### config.mk
export PLATFORM = ihp-sg13g2
export DESIGN_NAME = ibus_ctrl_target
export DESIGN_NICKNAME = d
export VERILOG_FILES = /design/src/rtl/ibus_pkg.sv /design/src/rtl/ibus_cmd_fifo.sv /design/src/rtl/ibus_ctrl_target.sv
export SDC_FILE = /design/constraint.sdc
export NUM_CORES = 1
export LEC_CHECK = 0
export ABC_AREA = 1
export BUFFER_PORTS_ARGS = -buffer_cell sg13g2_buf_2
export CAP_MARGIN = 20
export CORE_MARGIN = 25
export CORE_UTILIZATION = 63
export DETAILED_ROUTE_END_ITERATION = 12
export GPL_TIMING_DRIVEN = 1
export PLACE_DENSITY = 0.87
export REMOVE_ABC_BUFFERS = 1
export SLEW_MARGIN = 20
export SYNTH_ARGS = -nofsm -noshare
export SYNTH_HDL_FRONTEND = slang
export SYNTH_SLANG_ARGS = --single-unit
### constraint.sdc
create_clock -name clk -period 2 [get_ports clk]
set_input_delay 0.1 -clock clk [delete_from_list [all_inputs] [get_ports clk]]
set_output_delay 0.1 -clock clk [all_outputs]
set_load 0.05 [all_outputs]
### src/rtl/ibus_pkg.sv
// ibus_pkg: shared definitions for the ibus control target.
//   - bus width
//   - register offsets inside the decoded window
//   - CTRL / STATUS bit positions
//   - sequencer state encoding
//   - run_cycles(): cycles a command occupies in RUN
package ibus_pkg;

    localparam int unsigned BusW = 16;

    // Register offsets within the window
    localparam logic [BusW-1:0] OffCtrl    = 16'd0;
    localparam logic [BusW-1:0] OffStatus  = 16'd1;
    localparam logic [BusW-1:0] OffCmd     = 16'd2;
    localparam logic [BusW-1:0] OffDoneCnt = 16'd3;
    localparam logic [BusW-1:0] OffScratch = 16'd4;

    // CTRL bits
    localparam int unsigned CtrlEnableBit  = 0;
    localparam int unsigned CtrlIrqEnBit   = 1;
    localparam int unsigned CtrlSoftClrBit = 15;

    // STATUS bits
    localparam int unsigned StatBusyBit  = 0;
    localparam int unsigned StatEmptyBit = 1;
    localparam int unsigned StatFullBit  = 2;
    localparam int unsigned StatDoneBit  = 3;
    localparam int unsigned StatCntLsb   = 4;
    localparam int unsigned StatCntW     = 3;
    localparam int unsigned StatOvfBit   = 8;

    typedef enum logic [1:0] {
        StIdle,
        StLoad,
        StRun,
        StDone
    } seq_state_e;

    // A zero command still runs for one cycle.
    function automatic logic [BusW-1:0] run_cycles(input logic [BusW-1:0] cmd);
        return (cmd == '0) ? 16'd1 : cmd;
    endfunction

endpackage

### src/rtl/ibus_cmd_fifo.sv
// ibus_cmd_fifo: synchronous FIFO holding queued run commands.
//   clk, rst : clock, synchronous active-high reset
//   flush    : empties the FIFO at the next edge; a same-cycle push is discarded
//   push/din : write request and data; accepted when not full, or when full with a pop
//   pop      : removes the head; ignored when empty
//   dout     : current head (valid only when !empty)
//   full, empty, count : occupancy (count is 0..2**FIFO_AW)
module ibus_cmd_fifo #(
    parameter int unsigned WIDTH   = 16,
    parameter int unsigned FIFO_AW = 2
) (
    input  logic               clk,
    input  logic               rst,
    input  logic               flush,
    input  logic               push,
    input  logic               pop,
    input  logic [WIDTH-1:0]   din,
    output logic [WIDTH-1:0]   dout,
    output logic               full,
    output logic               empty,
    output logic [FIFO_AW:0]   count
);

    localparam int unsigned Depth = 1 << FIFO_AW;
    localparam logic [FIFO_AW:0] DepthCnt = (FIFO_AW + 1)'(Depth);

    logic [WIDTH-1:0]   mem_q [Depth];
    logic [FIFO_AW-1:0] wptr_q;
    logic [FIFO_AW-1:0] rptr_q;
    logic [FIFO_AW:0]   count_q;
    logic               push_ok;
    logic               pop_ok;

    assign full  = (count_q == DepthCnt);
    assign empty = (count_q == '0);
    assign count = count_q;
    assign dout  = mem_q[rptr_q];

    // A full FIFO can still take a push when the head leaves in the same cycle.
    assign push_ok = push && (!full || pop) && !flush;
    assign pop_ok  = pop && !empty && !flush;

    always_ff @(posedge clk) begin
        if (rst || flush) begin
            wptr_q  <= '0;
            rptr_q  <= '0;
            count_q <= '0;
        end else begin
            if (push_ok) begin
                wptr_q <= wptr_q + 1'b1;
            end
            if (pop_ok) begin
                rptr_q <= rptr_q + 1'b1;
            end
            case ({push_ok, pop_ok})
                2'b10:   count_q <= count_q + 1'b1;
                2'b01:   count_q <= count_q - 1'b1;
                default: count_q <= count_q;
            endcase
        end
    end

    // Storage carries no reset; occupancy is tracked by the pointers.
    always_ff @(posedge clk) begin
        if (!rst && push_ok) begin
            mem_q[wptr_q] <= din;
        end
    end

endmodule

### src/rtl/ibus_ctrl_target.sv
// ibus_ctrl_target: ibus responder with control/status/scratch registers,
// a command FIFO and a run sequencer.
//   clk, rst              : clock, synchronous active-high reset
//   ren, ibus_radr        : read strobe and word address
//   ibus_rdata            : registered read data, 0 when not selected (OR-combinable)
//   wen, ibus_wadr, ibus_wdata : write strobe, word address, data
//   run_active            : high while a command is running
//   run_cmd               : command currently (or last) executed
//   done_pulse            : one-cycle pulse after each completed run
//   irq                   : CTRL.irq_en & STATUS.done_sticky
module ibus_ctrl_target
    import ibus_pkg::*;
#(
    parameter logic [15:0] BASE_ADR = 16'hF000,
    parameter int unsigned WIN_BITS = 3,
    parameter int unsigned FIFO_AW  = 2
) (
    input  logic            clk,
    input  logic            rst,
    input  logic            ren,
    input  logic [BusW-1:0] ibus_radr,
    output logic [BusW-1:0] ibus_rdata,
    input  logic            wen,
    input  logic [BusW-1:0] ibus_wadr,
    input  logic [BusW-1:0] ibus_wdata,
    output logic            run_active,
    output logic [BusW-1:0] run_cmd,
    output logic            done_pulse,
    output logic            irq
);

    localparam logic [BusW-1:0] WinMask = BusW'((32'd1 << WIN_BITS) - 32'd1);
    localparam logic [BusW-1:0] WinTag  = BASE_ADR >> WIN_BITS;

    // Address decode
    logic            rd_hit;
    logic            wr_hit;
    logic [BusW-1:0] rd_off;
    logic [BusW-1:0] wr_off;
    logic            wr_ctrl;
    logic            wr_status;
    logic            wr_cmd;
    logic            wr_scratch;
    logic            soft_clear;

    assign rd_hit = ((ibus_radr >> WIN_BITS) == WinTag);
    assign wr_hit = ((ibus_wadr >> WIN_BITS) == WinTag);
    assign rd_off = ibus_radr & WinMask;
    assign wr_off = ibus_wadr & WinMask;

    assign wr_ctrl    = wen && wr_hit && (wr_off == OffCtrl);
    assign wr_status  = wen && wr_hit && (wr_off == OffStatus);
    assign wr_cmd     = wen && wr_hit && (wr_off == OffCmd);
    assign wr_scratch = wen && wr_hit && (wr_off == OffScratch);
    assign soft_clear = wr_ctrl && ibus_wdata[CtrlSoftClrBit];

    // Registers
    logic            enable_q;
    logic            irq_en_q;
    logic [BusW-1:0] scratch_q;
    logic [BusW-1:0] done_cnt_q;
    logic            done_sticky_q;
    logic            ovf_q;
    logic [BusW-1:0] rdata_q;

    // Sequencer
    seq_state_e      state_q;
    logic [BusW-1:0] cnt_q;
    logic [BusW-1:0] run_cmd_q;
    logic            run_active_q;
    logic            done_pulse_q;

    // FIFO
    logic            fifo_push;
    logic            fifo_pop;
    logic [BusW-1:0] fifo_dout;
    logic            fifo_full;
    logic            fifo_empty;
    logic [FIFO_AW:0] fifo_count;

    logic            done_evt;
    logic            ovf_evt;
    logic [BusW-1:0] status;
    logic [BusW-1:0] rd_val;

    assign fifo_push = wr_cmd && !soft_clear;
    assign fifo_pop  = (state_q == StLoad);

    ibus_cmd_fifo #(
        .WIDTH   (BusW),
        .FIFO_AW (FIFO_AW)
    ) u_cmd_fifo (
        .clk   (clk),
        .rst   (rst),
        .flush (soft_clear),
        .push  (fifo_push),
        .pop   (fifo_pop),
        .din   (ibus_wdata),
        .dout  (fifo_dout),
        .full  (fifo_full),
        .empty (fifo_empty),
        .count (fifo_count)
    );

    // DONE-cycle bookkeeping is suppressed when a soft clear lands on it.
    assign done_evt = (state_q == StDone) && !soft_clear;
    assign ovf_evt  = fifo_push && fifo_full && !fifo_pop;

    always_comb begin
        status = '0;
        status[StatBusyBit]                  = (state_q != StIdle);
        status[StatEmptyBit]                 = fifo_empty;
        status[StatFullBit]                  = fifo_full;
        status[StatDoneBit]                  = done_sticky_q;
        status[StatCntLsb +: StatCntW]       = StatCntW'(fifo_count);
        status[StatOvfBit]                   = ovf_q;
    end

    always_comb begin
        rd_val = '0;
        case (rd_off)
            OffCtrl: begin
                rd_val[CtrlEnableBit] = enable_q;
                rd_val[CtrlIrqEnBit]  = irq_en_q;
            end
            OffStatus:  rd_val = status;
            OffCmd:     rd_val = fifo_empty ? '0 : fifo_dout;
            OffDoneCnt: rd_val = done_cnt_q;
            OffScratch: rd_val = scratch_q;
            default:    rd_val = '0;
        endcase
    end

    // Read data reflects pre-edge register values, so a same-cycle write is not seen.
    always_ff @(posedge clk) begin
        if (rst) begin
            rdata_q <= '0;
        end else begin
            rdata_q <= (ren && rd_hit) ? rd_val : '0;
        end
    end

    always_ff @(posedge clk) begin
        if (rst) begin
            enable_q      <= 1'b0;
            irq_en_q      <= 1'b0;
            scratch_q     <= '0;
            done_cnt_q    <= '0;
            done_sticky_q <= 1'b0;
            ovf_q         <= 1'b0;
        end else begin
            if (wr_ctrl) begin
                enable_q <= ibus_wdata[CtrlEnableBit];
                irq_en_q <= ibus_wdata[CtrlIrqEnBit];
            end
            if (wr_scratch) begin
                scratch_q <= ibus_wdata;
            end
            if (done_evt) begin
                done_cnt_q <= done_cnt_q + 16'd1;
            end
            // Set has priority over write-1-to-clear.
            if (done_evt) begin
                done_sticky_q <= 1'b1;
            end else if (wr_status && ibus_wdata[StatDoneBit]) begin
                done_sticky_q <= 1'b0;
            end
            if (ovf_evt) begin
                ovf_q <= 1'b1;
            end else if (wr_status && ibus_wdata[StatOvfBit]) begin
                ovf_q <= 1'b0;
            end
        end
    end

    always_ff @(posedge clk) begin
        if (rst || soft_clear) begin
            state_q      <= StIdle;
            cnt_q        <= '0;
            run_cmd_q    <= '0;
            run_active_q <= 1'b0;
            done_pulse_q <= 1'b0;
        end else begin
            case (state_q)
                StIdle: begin
                    if (enable_q && !fifo_empty) begin
                        state_q <= StLoad;
                    end
                end
                StLoad: begin
                    run_cmd_q    <= fifo_dout;
                    cnt_q        <= run_cycles(fifo_dout);
                    run_active_q <= 1'b1;
                    state_q      <= StRun;
                end
                StRun: begin
                    if (cnt_q == 16'd1) begin
                        cnt_q        <= '0;
                        run_active_q <= 1'b0;
                        done_pulse_q <= 1'b1;
                        state_q      <= StDone;
                    end else begin
                        cnt_q <= cnt_q - 16'd1;
                    end
                end
                StDone: begin
                    done_pulse_q <= 1'b0;
                    state_q      <= (enable_q && !fifo_empty) ? StLoad : StIdle;
                end
                default: begin
                    state_q <= StIdle;
                end
            endcase
        end
    end

    assign ibus_rdata = rdata_q;
    assign run_active = run_active_q;
    assign run_cmd    = run_cmd_q;
    assign done_pulse = done_pulse_q;
    assign irq        = irq_en_q && done_sticky_q;

endmodule

# Word-level counts from Yosys, hierarchy flattened
# Memories as Yosys holds them, arrays and structs flattened. A register that Yosys moved wholly into a read port is not among the register bits.
# Index checks and enable logic that the tools add are counted.
[op_classes] add_sub_neg=6 n_eq_ne=18 muxes=23 bitwise=1 n_reduce_logical=42
[ops] op="$pmux 14 s4" count=1
[ops] op="$logic_not 16->1" count=3
[ops] op="$mux 16" count=3
[ops] op="$pmux 16 s2" count=1
[ops] op="$eq 13x13->1 const B" count=2
[ops] op="$logic_and 1x1->1" count=20
[ops] op="$add 16x1->16 const B" count=1
[ops] op="$eq 16x1->1 const B" count=1
[ops] op="$sub 16x1->16 const B" count=1
[ops] op="$reduce_bool 2->1" count=6
[ops] op="$pmux 2 s5" count=1
[ops] op="$eq 3x2->1 const B" count=3
[ops] op="$eq 3x3->1 const B" count=3
[ops] op="$mux 1" count=9
[ops] op="$mux 2" count=4
[ops] op="$pmux 2 s4" count=1
[ops] op="$eq 2x2->1 const B" count=3
[ops] op="$eq 3x1->1 const B" count=2
[ops] op="$pmux 3 s2" count=1
[ops] op="$reduce_and 2->1" count=3
[ops] op="$logic_not 1->1" count=5
[ops] op="$add 2x1->2 const B" count=2
[ops] op="$eq 2x1->1 const B" count=2
[ops] op="$ne 2x2->1 const B" count=2
[ops] op="8 further kinds" count=10
[word_totals] ff_bits=95 mem_bits_rw=64 inputBits=52 elab_cells=106 memories=1
[mem_list] memory="u_cmd_fifo.mem_q" words=4 width=16 read_ports=1 rd_ports_with_merged_regs=1 wr=1 line_no="ibus_cmd_fifo.sv:27" source="logic [WIDTH-1:0] mem_q [Depth];"

# Logic depth before layout (Yosys ltp)
# Gate-level depths: netlist (run 1).
[logic_depth] depth_word=11 ltp_mapped=13

# Modules after synthesis
# Synthesis (run 1) repeated with hierarchy kept, for this count alone.
[unflattened] hier_cells=891 area_unflattened_um2=14351.9
[modules_own_cells] module="ibus_ctrl_target" n_inst=1 cells_each=514 area_per_inst_um2=7940.4
[modules_own_cells] module="ibus_cmd_fifo" n_inst=1 cells_each=377 area_per_inst_um2=6411.5

# Worst setup path after synthesis (run 1)
# OpenSTA, ideal clock, no wires.
[synth_timing] path_kind="register to register" start="reg u_cmd_fifo.count_q[0] (netlist: u_cmd_fifo.count[0])" end="mem u_cmd_fifo.mem_q[3][3]" arrival_ps=1020 t_required_ps=1873 slack_ps=853 stages_incl_launch_ff=12 n_path_buf=3 period_less_slack_ps=1147 cell_sequence="dfrbpq_1 -> nor2_1 -> inv_1 -> nor3_1 -> nand3b_1 -> buf_4 -> nor2_2 -> nand3_1 -> buf_4 -> buf_16 -> nand2_2 -> o21ai_1"
[synth_between] elab_chain_len=8
[synth_rtl] element="from (decl)" line_no="ibus_cmd_fifo.sv:30" source="logic [FIFO_AW:0] count_q;"
[synth_rtl] element="from (signal assigned)" line_no="ibus_cmd_fifo.sv:56" source="2'b10: count_q <= count_q + 1'b1;"
[synth_rtl] element="from (signal assigned)" line_no="ibus_cmd_fifo.sv:57" source="2'b01: count_q <= count_q - 1'b1;"
[synth_rtl] element="from (signal assigned)" line_no="ibus_cmd_fifo.sv:58" source="default: count_q <= count_q;"
[synth_rtl] element="$eq 3x3->1" line_no="ibus_cmd_fifo.sv:34" source="assign full = (count_q == DepthCnt);"
[synth_rtl] element="$logic_not 1->1" line_no="ibus_cmd_fifo.sv:40" source="assign push_ok = push && (!full || pop) && !flush;"
[synth_rtl] element="$logic_or 1x1->1" line_no="ibus_cmd_fifo.sv:40"
[synth_rtl] element="$logic_and 1x1->1 (2 in series)" line_no="ibus_cmd_fifo.sv:40"
[synth_rtl] element="$logic_and 1x1->1" line_no="ibus_cmd_fifo.sv:65" source="if (!rst && push_ok) begin"
[synth_rtl] element="$mux 1" line_no="ibus_cmd_fifo.sv:65"
[synth_rtl] element="$mux 1 (not written as such)" line_no="ibus_cmd_fifo.sv:66" source="mem_q[wptr_q] <= din;"
[synth_rtl] element="to (decl)" line_no="ibus_cmd_fifo.sv:27"
# Every way passes these cells.

# Final worst setup path (run 1)
[layout_timing] start="reg state_q[0]" end="mem u_cmd_fifo.mem_q[0][11]"
[layout_between] elab_chain_len=7
[layout_rtl] element="from (decl)" line_no="ibus_ctrl_target.sv:67" source="seq_state_e state_q;"
[layout_rtl] element="from (signal assigned)" line_no="ibus_ctrl_target.sv:178" source="state_q <= StIdle;"
[layout_rtl] element="from (signal assigned)" line_no="ibus_ctrl_target.sv:187" source="state_q <= StLoad;"
[layout_rtl] element="from (signal assigned)" line_no="ibus_ctrl_target.sv:194" source="state_q <= StRun;"
[layout_rtl] element="$eq 2x1->1" line_no="ibus_ctrl_target.sv:87" source="assign fifo_pop = (state_q == StLoad);"
[layout_rtl] element="$logic_or 1x1->1" line_no="ibus_cmd_fifo.sv:40"
[layout_rtl] element="$logic_and 1x1->1 (2 in series)" line_no="ibus_cmd_fifo.sv:40"
[layout_rtl] element="$logic_and 1x1->1" line_no="ibus_cmd_fifo.sv:65"
[layout_rtl] element="$mux 1" line_no="ibus_cmd_fifo.sv:65"
[layout_rtl] element="$mux 1 (not written as such)" line_no="ibus_cmd_fifo.sv:66"
# Every way passes these cells.

==> out/results.txt, run 1 <==
Run status: finished with violations
Failing checks: max-fanout violations
Post-CTS Setup Bufs: 0
Pre-CTS setup slack: 234 ps
CP max FO: 8
CTS tree: built
Final Cycle Share: 93.0%
PortBufs: 86
Final Hold Vio Count: 0
DR iter-0 viols: 480
Synth Instances: 938
Largest net degree at the start of global routing: 17
RSZ-0062 raised after global routing: false
R2r worst-path depth: 9
Clk sinks: 161
CTS Buf Count: 49
Total track usage: 9.96%
Die H: 204 um
First-pass GRT wire length: 47.9 mm
Cell area after synthesis: 14900 um^2
Worst clock skew: 6.76 ps
Antenna Cells: 0
CP top delay family: simple AND/OR/NAND/NOR gates
Hold Path Sink: u_cmd_fifo.mem_q[3][11]
P_leak: 429 nW
R2R Setup Slk: 140 ps
Final worst slack: 139 ps
Required time worst endpoint: 2220 ps
Nets@finish: 1313
Post-DP Area: 16500 um^2
Area delta synth->final: 21.6%
Worst setup EP type: flip-flop
Clock buffer depth: 3
CP peak stage delay: 260 ps
Worst relative slew slack: 85.3%
Crit path DAT: 2080 ps
Synth unique cells: 33
Number of global-route vias before repair: 7104
Fin util: 78.3%
Critical path startpoint category: flip-flop
Initial cell density of the core: 64.4%
WL final: 30.9 mm
Slew Limit Fails: 0
Main synth FF type: dfrbpq_1
Die X: 204 um
Max cap viols: 0
Core Region: 23200 um^2
Pwr Density: 437 nW/um^2
Worst-Skew Late Latency: 370 ps
Most frequent cells in the layout: dfrbpq_1, tiehi, o21ai_1, nand2_1, a21oi_1
HPWL Detailed: 22.8 mm
Crit path max-delay cell type: nand3b_1
Mean post-synth cell area: 15.9 um^2
Initial DRT Pass Iterations: 5
Pins over their fanout limit: 1
Worst Hold Depth: 3
Site row count: 40
Number of synthesized register bits: 161
Clk slew on worst S/H paths: 30 ps
Die footprint: 41500 um^2
Hold buffer count at CTS: 6
Post-DR wirelength/cell: 24.5 um
Root Driver: buf_8
PostCTS Resize Cnt: 0
CTS H-tree depth: 5
Tmin final: 1860 ps
Min-delay src: ibus_wdata[11]
Fmax: 0.537 GHz
Cells along the critical path: inv_1 > nor2_1 > nor3_1 > nand3b_1 > nor2_2 > nand3_1 > buf_2 > buf_1 > o21ai_1
GR Overflow Total: 0
Vias per Instance: 5.79
Initial antenna violation count: 0
Tap cells: 0
Fraction of layout cells with a size suffix above 1: 16.3%
Crit Reg-Reg Endpoint: u_cmd_fifo.mem_q[0][11]
Register area share after synthesis: 52.9%
Max VDD drop: 10.4 mV
Final setup fails: 0
Vias: 7300
R2r startpoint: state_q[0]
# IOs: 87
Finished Cell Area: 18100 um^2
Critical path buffers and inverters: 3
HP Class: input pin to flip-flop
DRC violation count after routing: 0
Post-route ant nets: 0
Gp weighted congestion: 0.502
Yosys synthesis warning count: 1
Critical path type: flip-flop to flip-flop
Tightest Pin Transition: 368 ps
==> area by class of cell <==
| class | count | area, um^2 |
|---|---|---|
| clock buffer | 49 | 1500 |
| clock inverter | 1 | 5.44 |
| fill | 971 | 5030 |
| inverter | 113 | 633 |
| multi-input combinational | 617 | 5560 |
| sequential | 161 | 7890 |
| tie | 161 | 1170 |
| timing repair buffer | 158 | 1360 |
==> sequential cells by signal (all words and copies together) (netlist names), 3 cells and up, named ones only <==
register / count
u_cmd_fifo.mem_q: 64
cnt_q: 16
done_cnt_q: 16
ibus_rdata: 16
run_cmd: 16
scratch_q: 16
u_cmd_fifo.count: 3
==> synth_stat cells (4+ instances only) <==
| cell | n | share of area (%) |
|---|---|---|
| buf_4 | 7 | 0.68 |
| buf_8 | 4 | 0.63 |
| nor2b_1 | 22 | 1.3 |
| nand2_1 | 118 | 5.7 |
| buf_2 | 9 | 0.55 |
| o21ai_1 | 128 | 7.8 |
| nor2_1 | 64 | 3.1 |
| a21oi_1 | 116 | 7.1 |
| nand4_1 | 4 | 0.29 |
| nor3_1 | 24 | 1.5 |
| nor2_2 | 8 | 0.58 |
| inv_1 | 107 | 3.9 |
| buf_16 | 9 | 2.7 |
| a22oi_1 | 14 | 1.0 |
| dfrbpq_1 | 161 | 53 |
| nand2_2 | 48 | 3.5 |
| buf_1 | 17 | 0.83 |
| xnor2_1 | 8 | 0.78 |
| a221oi_1 | 7 | 0.68 |
| nand2b_1 | 6 | 0.37 |
| nand3_1 | 29 | 1.8 |
| inv_2 | 4 | 0.19 |
==> worst max path at each step <==
stage | start | end | slack (ps) | cells past startpoint
after floorplan | state_q[0] | u_cmd_fifo.mem_q[3][0] | -200 | 7
after global placement | ibus_wadr[8] | u_cmd_fifo.mem_q[0][13] | 330 | 12
after detailed placement | state_q[0] | u_cmd_fifo.mem_q[0][10] | 230 | 9
after CTS | state_q[0] | u_cmd_fifo.mem_q[0][11] | 190 | 9
after global routing | state_q[0] | u_cmd_fifo.mem_q[0][11] | 40 | 9
final | state_q[0] | u_cmd_fifo.mem_q[0][11] | 140 | 9
==> cells by family (layout without fill, tap and decap cells) <==
kind of cell | after synthesis | after routing | share of synthesized area, %
buffers and inverters | 159 | 321 | 9.68
AOI/OAI and AO/OA | 268 | 268 | 16.8
xor gates and xnor gates | 11 | 11 | 1.07
other | 1 | 161 | 0.0487
and+or+nand+nor | 338 | 338 | 19.5
DFF | 161 | 161 | 52.9
==> routing by layer <==
layer   wire [um]  GRT usage (%)  up-vias
Metal1          -              -     3699
Metal2      17000           27.4     3311
Metal3      12000           13.9      284
Metal4       1760         0.0949        6
Metal5         50              0        -
==> metrics by stage <==
stage / std cells / power [mW] / hold WS (ps) / TNS (ps)
floorplan: 1052 / 4.46 / 153 / -9720
global placement: 1204 / 4.53 / 277 / 0
detailed placement: 1204 / 4.53 / 280 / 0
CTS: 1260 / 7.94 / 1.96 / 0
global route: 1260 / 8.11 / 8.48 / 0
finish: 1260 / 7.93 / 22.1 / 0
==> report_power, final <==
| group | switching [mW] | internal [mW] | total (mW) |
|---|---|---|---|
| sequential | 0.0000270 | 4.36 | 4.36 |
| clock | 1.05 | 2.37 | 3.42 |
| combinational | 0.103 | 0.0415 | 0.144 |
| total | 1.16 | 6.77 | 7.93 |
==> tightest hold or removal path: stages <==
cell	delay (ps)
buf_2	60
inv_1	110
o21ai_1	90
(Power assumes the default switching activity.)
==> run 2, diff against run 1 <==
--- a/config.mk
+++ b/config.mk
@@ -9,10 +9,11 @@
 export BUFFER_PORTS_ARGS = -buffer_cell sg13g2_buf_2
 export CAP_MARGIN = 20
 export CORE_MARGIN = 25
-export CORE_UTILIZATION = 63
+export CORE_UTILIZATION = 65
+export CTS_BUF_LIST = sg13g2_buf_4 sg13g2_buf_8
 export DETAILED_ROUTE_END_ITERATION = 12
 export GPL_TIMING_DRIVEN = 1
-export PLACE_DENSITY = 0.87
+export PLACE_DENSITY_LB_ADDON = 0.15
 export REMOVE_ABC_BUFFERS = 1
 export SLEW_MARGIN = 20
 export SYNTH_ARGS = -nofsm -noshare
==> out/results.txt, run 2 (same netlist as run 1, synthesis figures left out) <==
FILL cells: 927 (was 971)
Fmax: 0.583 GHz (was 0.537 GHz)
Max cap viols: 0 (unchanged)
Pins over their fanout limit: 1 (unchanged)
Nets@finish: 1308 (was 1313)
Multi-input gate area: 5560 um^2 (unchanged)
Tightest Pin Transition: 369 ps (was 368 ps)
P_leak: 383 nW (was 429 nW)
Worst-Skew Late Latency: 310 ps (was 370 ps)
CP max FO: 7 (was 8)
Fraction of layout cells with a size suffix above 1: 16.6% (was 16.3%)
Post-DR wirelength/cell: 23.4 um (was 24.5 um)
Clock power share: 37.9% (was 43.2%)
Clk slew on worst S/H paths: 30 ps (about the same)
Pwr Density: 409 nW/um^2 (was 437 nW/um^2)
Post-route ant nets: 0 (unchanged)
Total area of sequential cells: 7890 um^2 (unchanged)
Tap cells: 0 (unchanged)
CTS H-tree depth: 5 (unchanged)
PortBufs: 86 (unchanged)
Slew Limit Fails: 0 (unchanged)
GR Overflow Total: 0 (unchanged)
Placed Cells: 1205 (was 1204)
Required time worst endpoint: 2170 ps (was 2220 ps)
Combinational share of power: 1.9% (was 1.8%)
DR iter-0 viols: 504 (was 480)
First-pass GRT wire length: 45.6 mm (was 47.9 mm)
Clock buffer depth: 3 (unchanged)
Run status: finished with violations (unchanged)
Cells along the critical path: inv_1 > nor2_1 > nor3_1 > nand3b_1 > nor2_2 > nand3_1 > buf_1 > o21ai_1 (was inv_1 > nor2_1 > nor3_1 > nand3b_1 > nor2_2 > nand3_1 > buf_2 > buf_1 > o21ai_1)
Failing checks: max-fanout violations (unchanged)
CTS Buf Count: 49 (unchanged)
Max FFs per register: 64 (unchanged)
CP peak stage delay: 340 ps (was 260 ps)
Initial cell density of the core: 67.1% (was 64.4%)
PostCTS Resize Cnt: 0 (unchanged)
Worst relative slew slack: 85.3% (about the same)
Tot Pwr: 7.25 mW (was 7.93 mW)
Sequential share of power: 60.2% (was 55.0%)
Critical path type: flip-flop to flip-flop (unchanged)
Max VDD drop: 6.90 mV (was 10.4 mV)
Total track usage: 9.82% (was 9.96%)
Final setup fails: 0 (unchanged)
Hold buffer count at CTS: 0 (was 6)
Critical path buffers and inverters: 2 (was 3)
DRC violation count after routing: 0 (unchanged)
Critical path startpoint category: flip-flop (unchanged)
Vias per Instance: 5.61 (was 5.79)
P_sw: 1.05 mW (was 1.16 mW)
Reg with most FFs: u_cmd_fifo.mem_q (unchanged)
Number of global-route vias before repair: 7016 (was 7104)
CTS tree: built (unchanged)
Initial antenna violation count: 0 (unchanged)
WL final: 29.3 mm (was 30.9 mm)
Root Driver: buf_8 (unchanged)
RSZ-0062 raised after global routing: false (unchanged)
Final Hold Vio Count: 0 (unchanged)
Worst setup EP type: flip-flop (unchanged)
Initial DRT Pass Iterations: 4 (was 5)
Clk sinks: 161 (unchanged)
Sw Ratio: 14.5% (was 14.6%)
Final Cycle Share: 85.8% (was 93.0%)
# IOs: 87 (unchanged)
CP top delay family: simple AND/OR/NAND/NOR gates (unchanged)
Site row count: 39 (was 40)
Most frequent cells in the layout: dfrbpq_1, tiehi, o21ai_1, nand2_1, a21oi_1 (unchanged)
Post-CTS Setup Bufs: 0 (unchanged)
Layout Cells excl Fill: 1255 (was 1260)
Setup Total Neg Slack: 0 ps (unchanged)
Worst clock skew: 6.67 ps (was 6.76 ps)
Crit path DAT: 1880 ps (was 2080 ps)
Gp weighted congestion: 0.478 (was 0.502)
Area delta synth->final: 18.8% (was 21.6%)
R2r worst-path depth: 8 (was 9)
Core Region: 22200 um^2 (was 23200 um^2)
Crit path max-delay cell type: nand3_1 (was nand3b_1)
Die H: 201 um (was 204 um)
Largest net degree at the start of global routing: 17 (unchanged)
Antenna Cells: 0 (unchanged)
HPWL Detailed: 22.7 mm (was 22.8 mm)
Worst Hold Depth: 4 (was 3)
Vias: 7038 (was 7300)
Die X: 201 um (was 204 um)
Die footprint: 40600 um^2 (was 41500 um^2)
Tmin final: 1720 ps (was 1860 ps)
HP Class: input pin to flip-flop (unchanged)
WP depth: 8 (was 9)
Internal Power: 6.19 mW (was 6.77 mW)
## run 2: cell types whose count changed in the layout (fill, tap and decap cells not counted), sizes merged
cell	previous run	this run
dlygate4sd3	6	0
buf	201	202
## run 2: area by class of cell
| type | instances | area share, % |
|---|---|---|
| clock inverter | 1 | 0.0307 |
| timing repair buffer | 153 | 7.30 |
| clock buffer | 49 | 6.53 |
| tie | 161 | 6.60 |
| multi-input combinational | 617 | 31.4 |
| sequential | 161 | 44.5 |
| inverter | 113 | 3.58 |
## run 2: worst reg2reg max path: cells and delay by family, from the launching register on
family	cells	stage delay, ps
simple gates	5	990
compound gates	1	120
buf+inv	2	270
flops	1	200
## run 2: stage by stage
stage	cell area (um^2)	setup slack [ps]	util (%)	hold slack (ps)
detailed placement	16500	313	74.5	282
CTS	17700	306	79.7	1.38
global route	17700	136	79.7	12.7
finish	17700	284	79.7	26.8
floorplan	15300	-203	-	153
global placement	16500	370	74.5	278
## run 2: power by group through the flow
stage	registers, mW	logic, mW	clock network (mW)
floorplan	4.40	0.0651	0
global placement	4.40	0.129	0
detailed placement	4.40	0.130	0
CTS	4.36	0.131	2.76
global route	4.36	0.155	2.90
finish	4.36	0.139	2.75
## run 2: worst paths after layout
path	end	startpoint	slack [ps]
worst max register to register	u_cmd_fifo.mem_q[0][4]	state_q[0]	280
worst max-delay path	u_cmd_fifo.mem_q[0][4]	state_q[0]	280
worst min-delay path	ibus_rdata[1]	ibus_radr[10]	30
worst min register to register	u_cmd_fifo.mem_q[0][2]	u_cmd_fifo.mem_q[0][2]	290
## run 2: routing by layer
metal	track usage (%)	wire (um)	share of wire, %	vias up
Metal5	0	88	0.30	-
Metal4	0.354	1330	4.5	13
Metal3	14.1	11500	39	238
Metal2	26.2	16400	56	3104
Metal1	-	-	-	3683
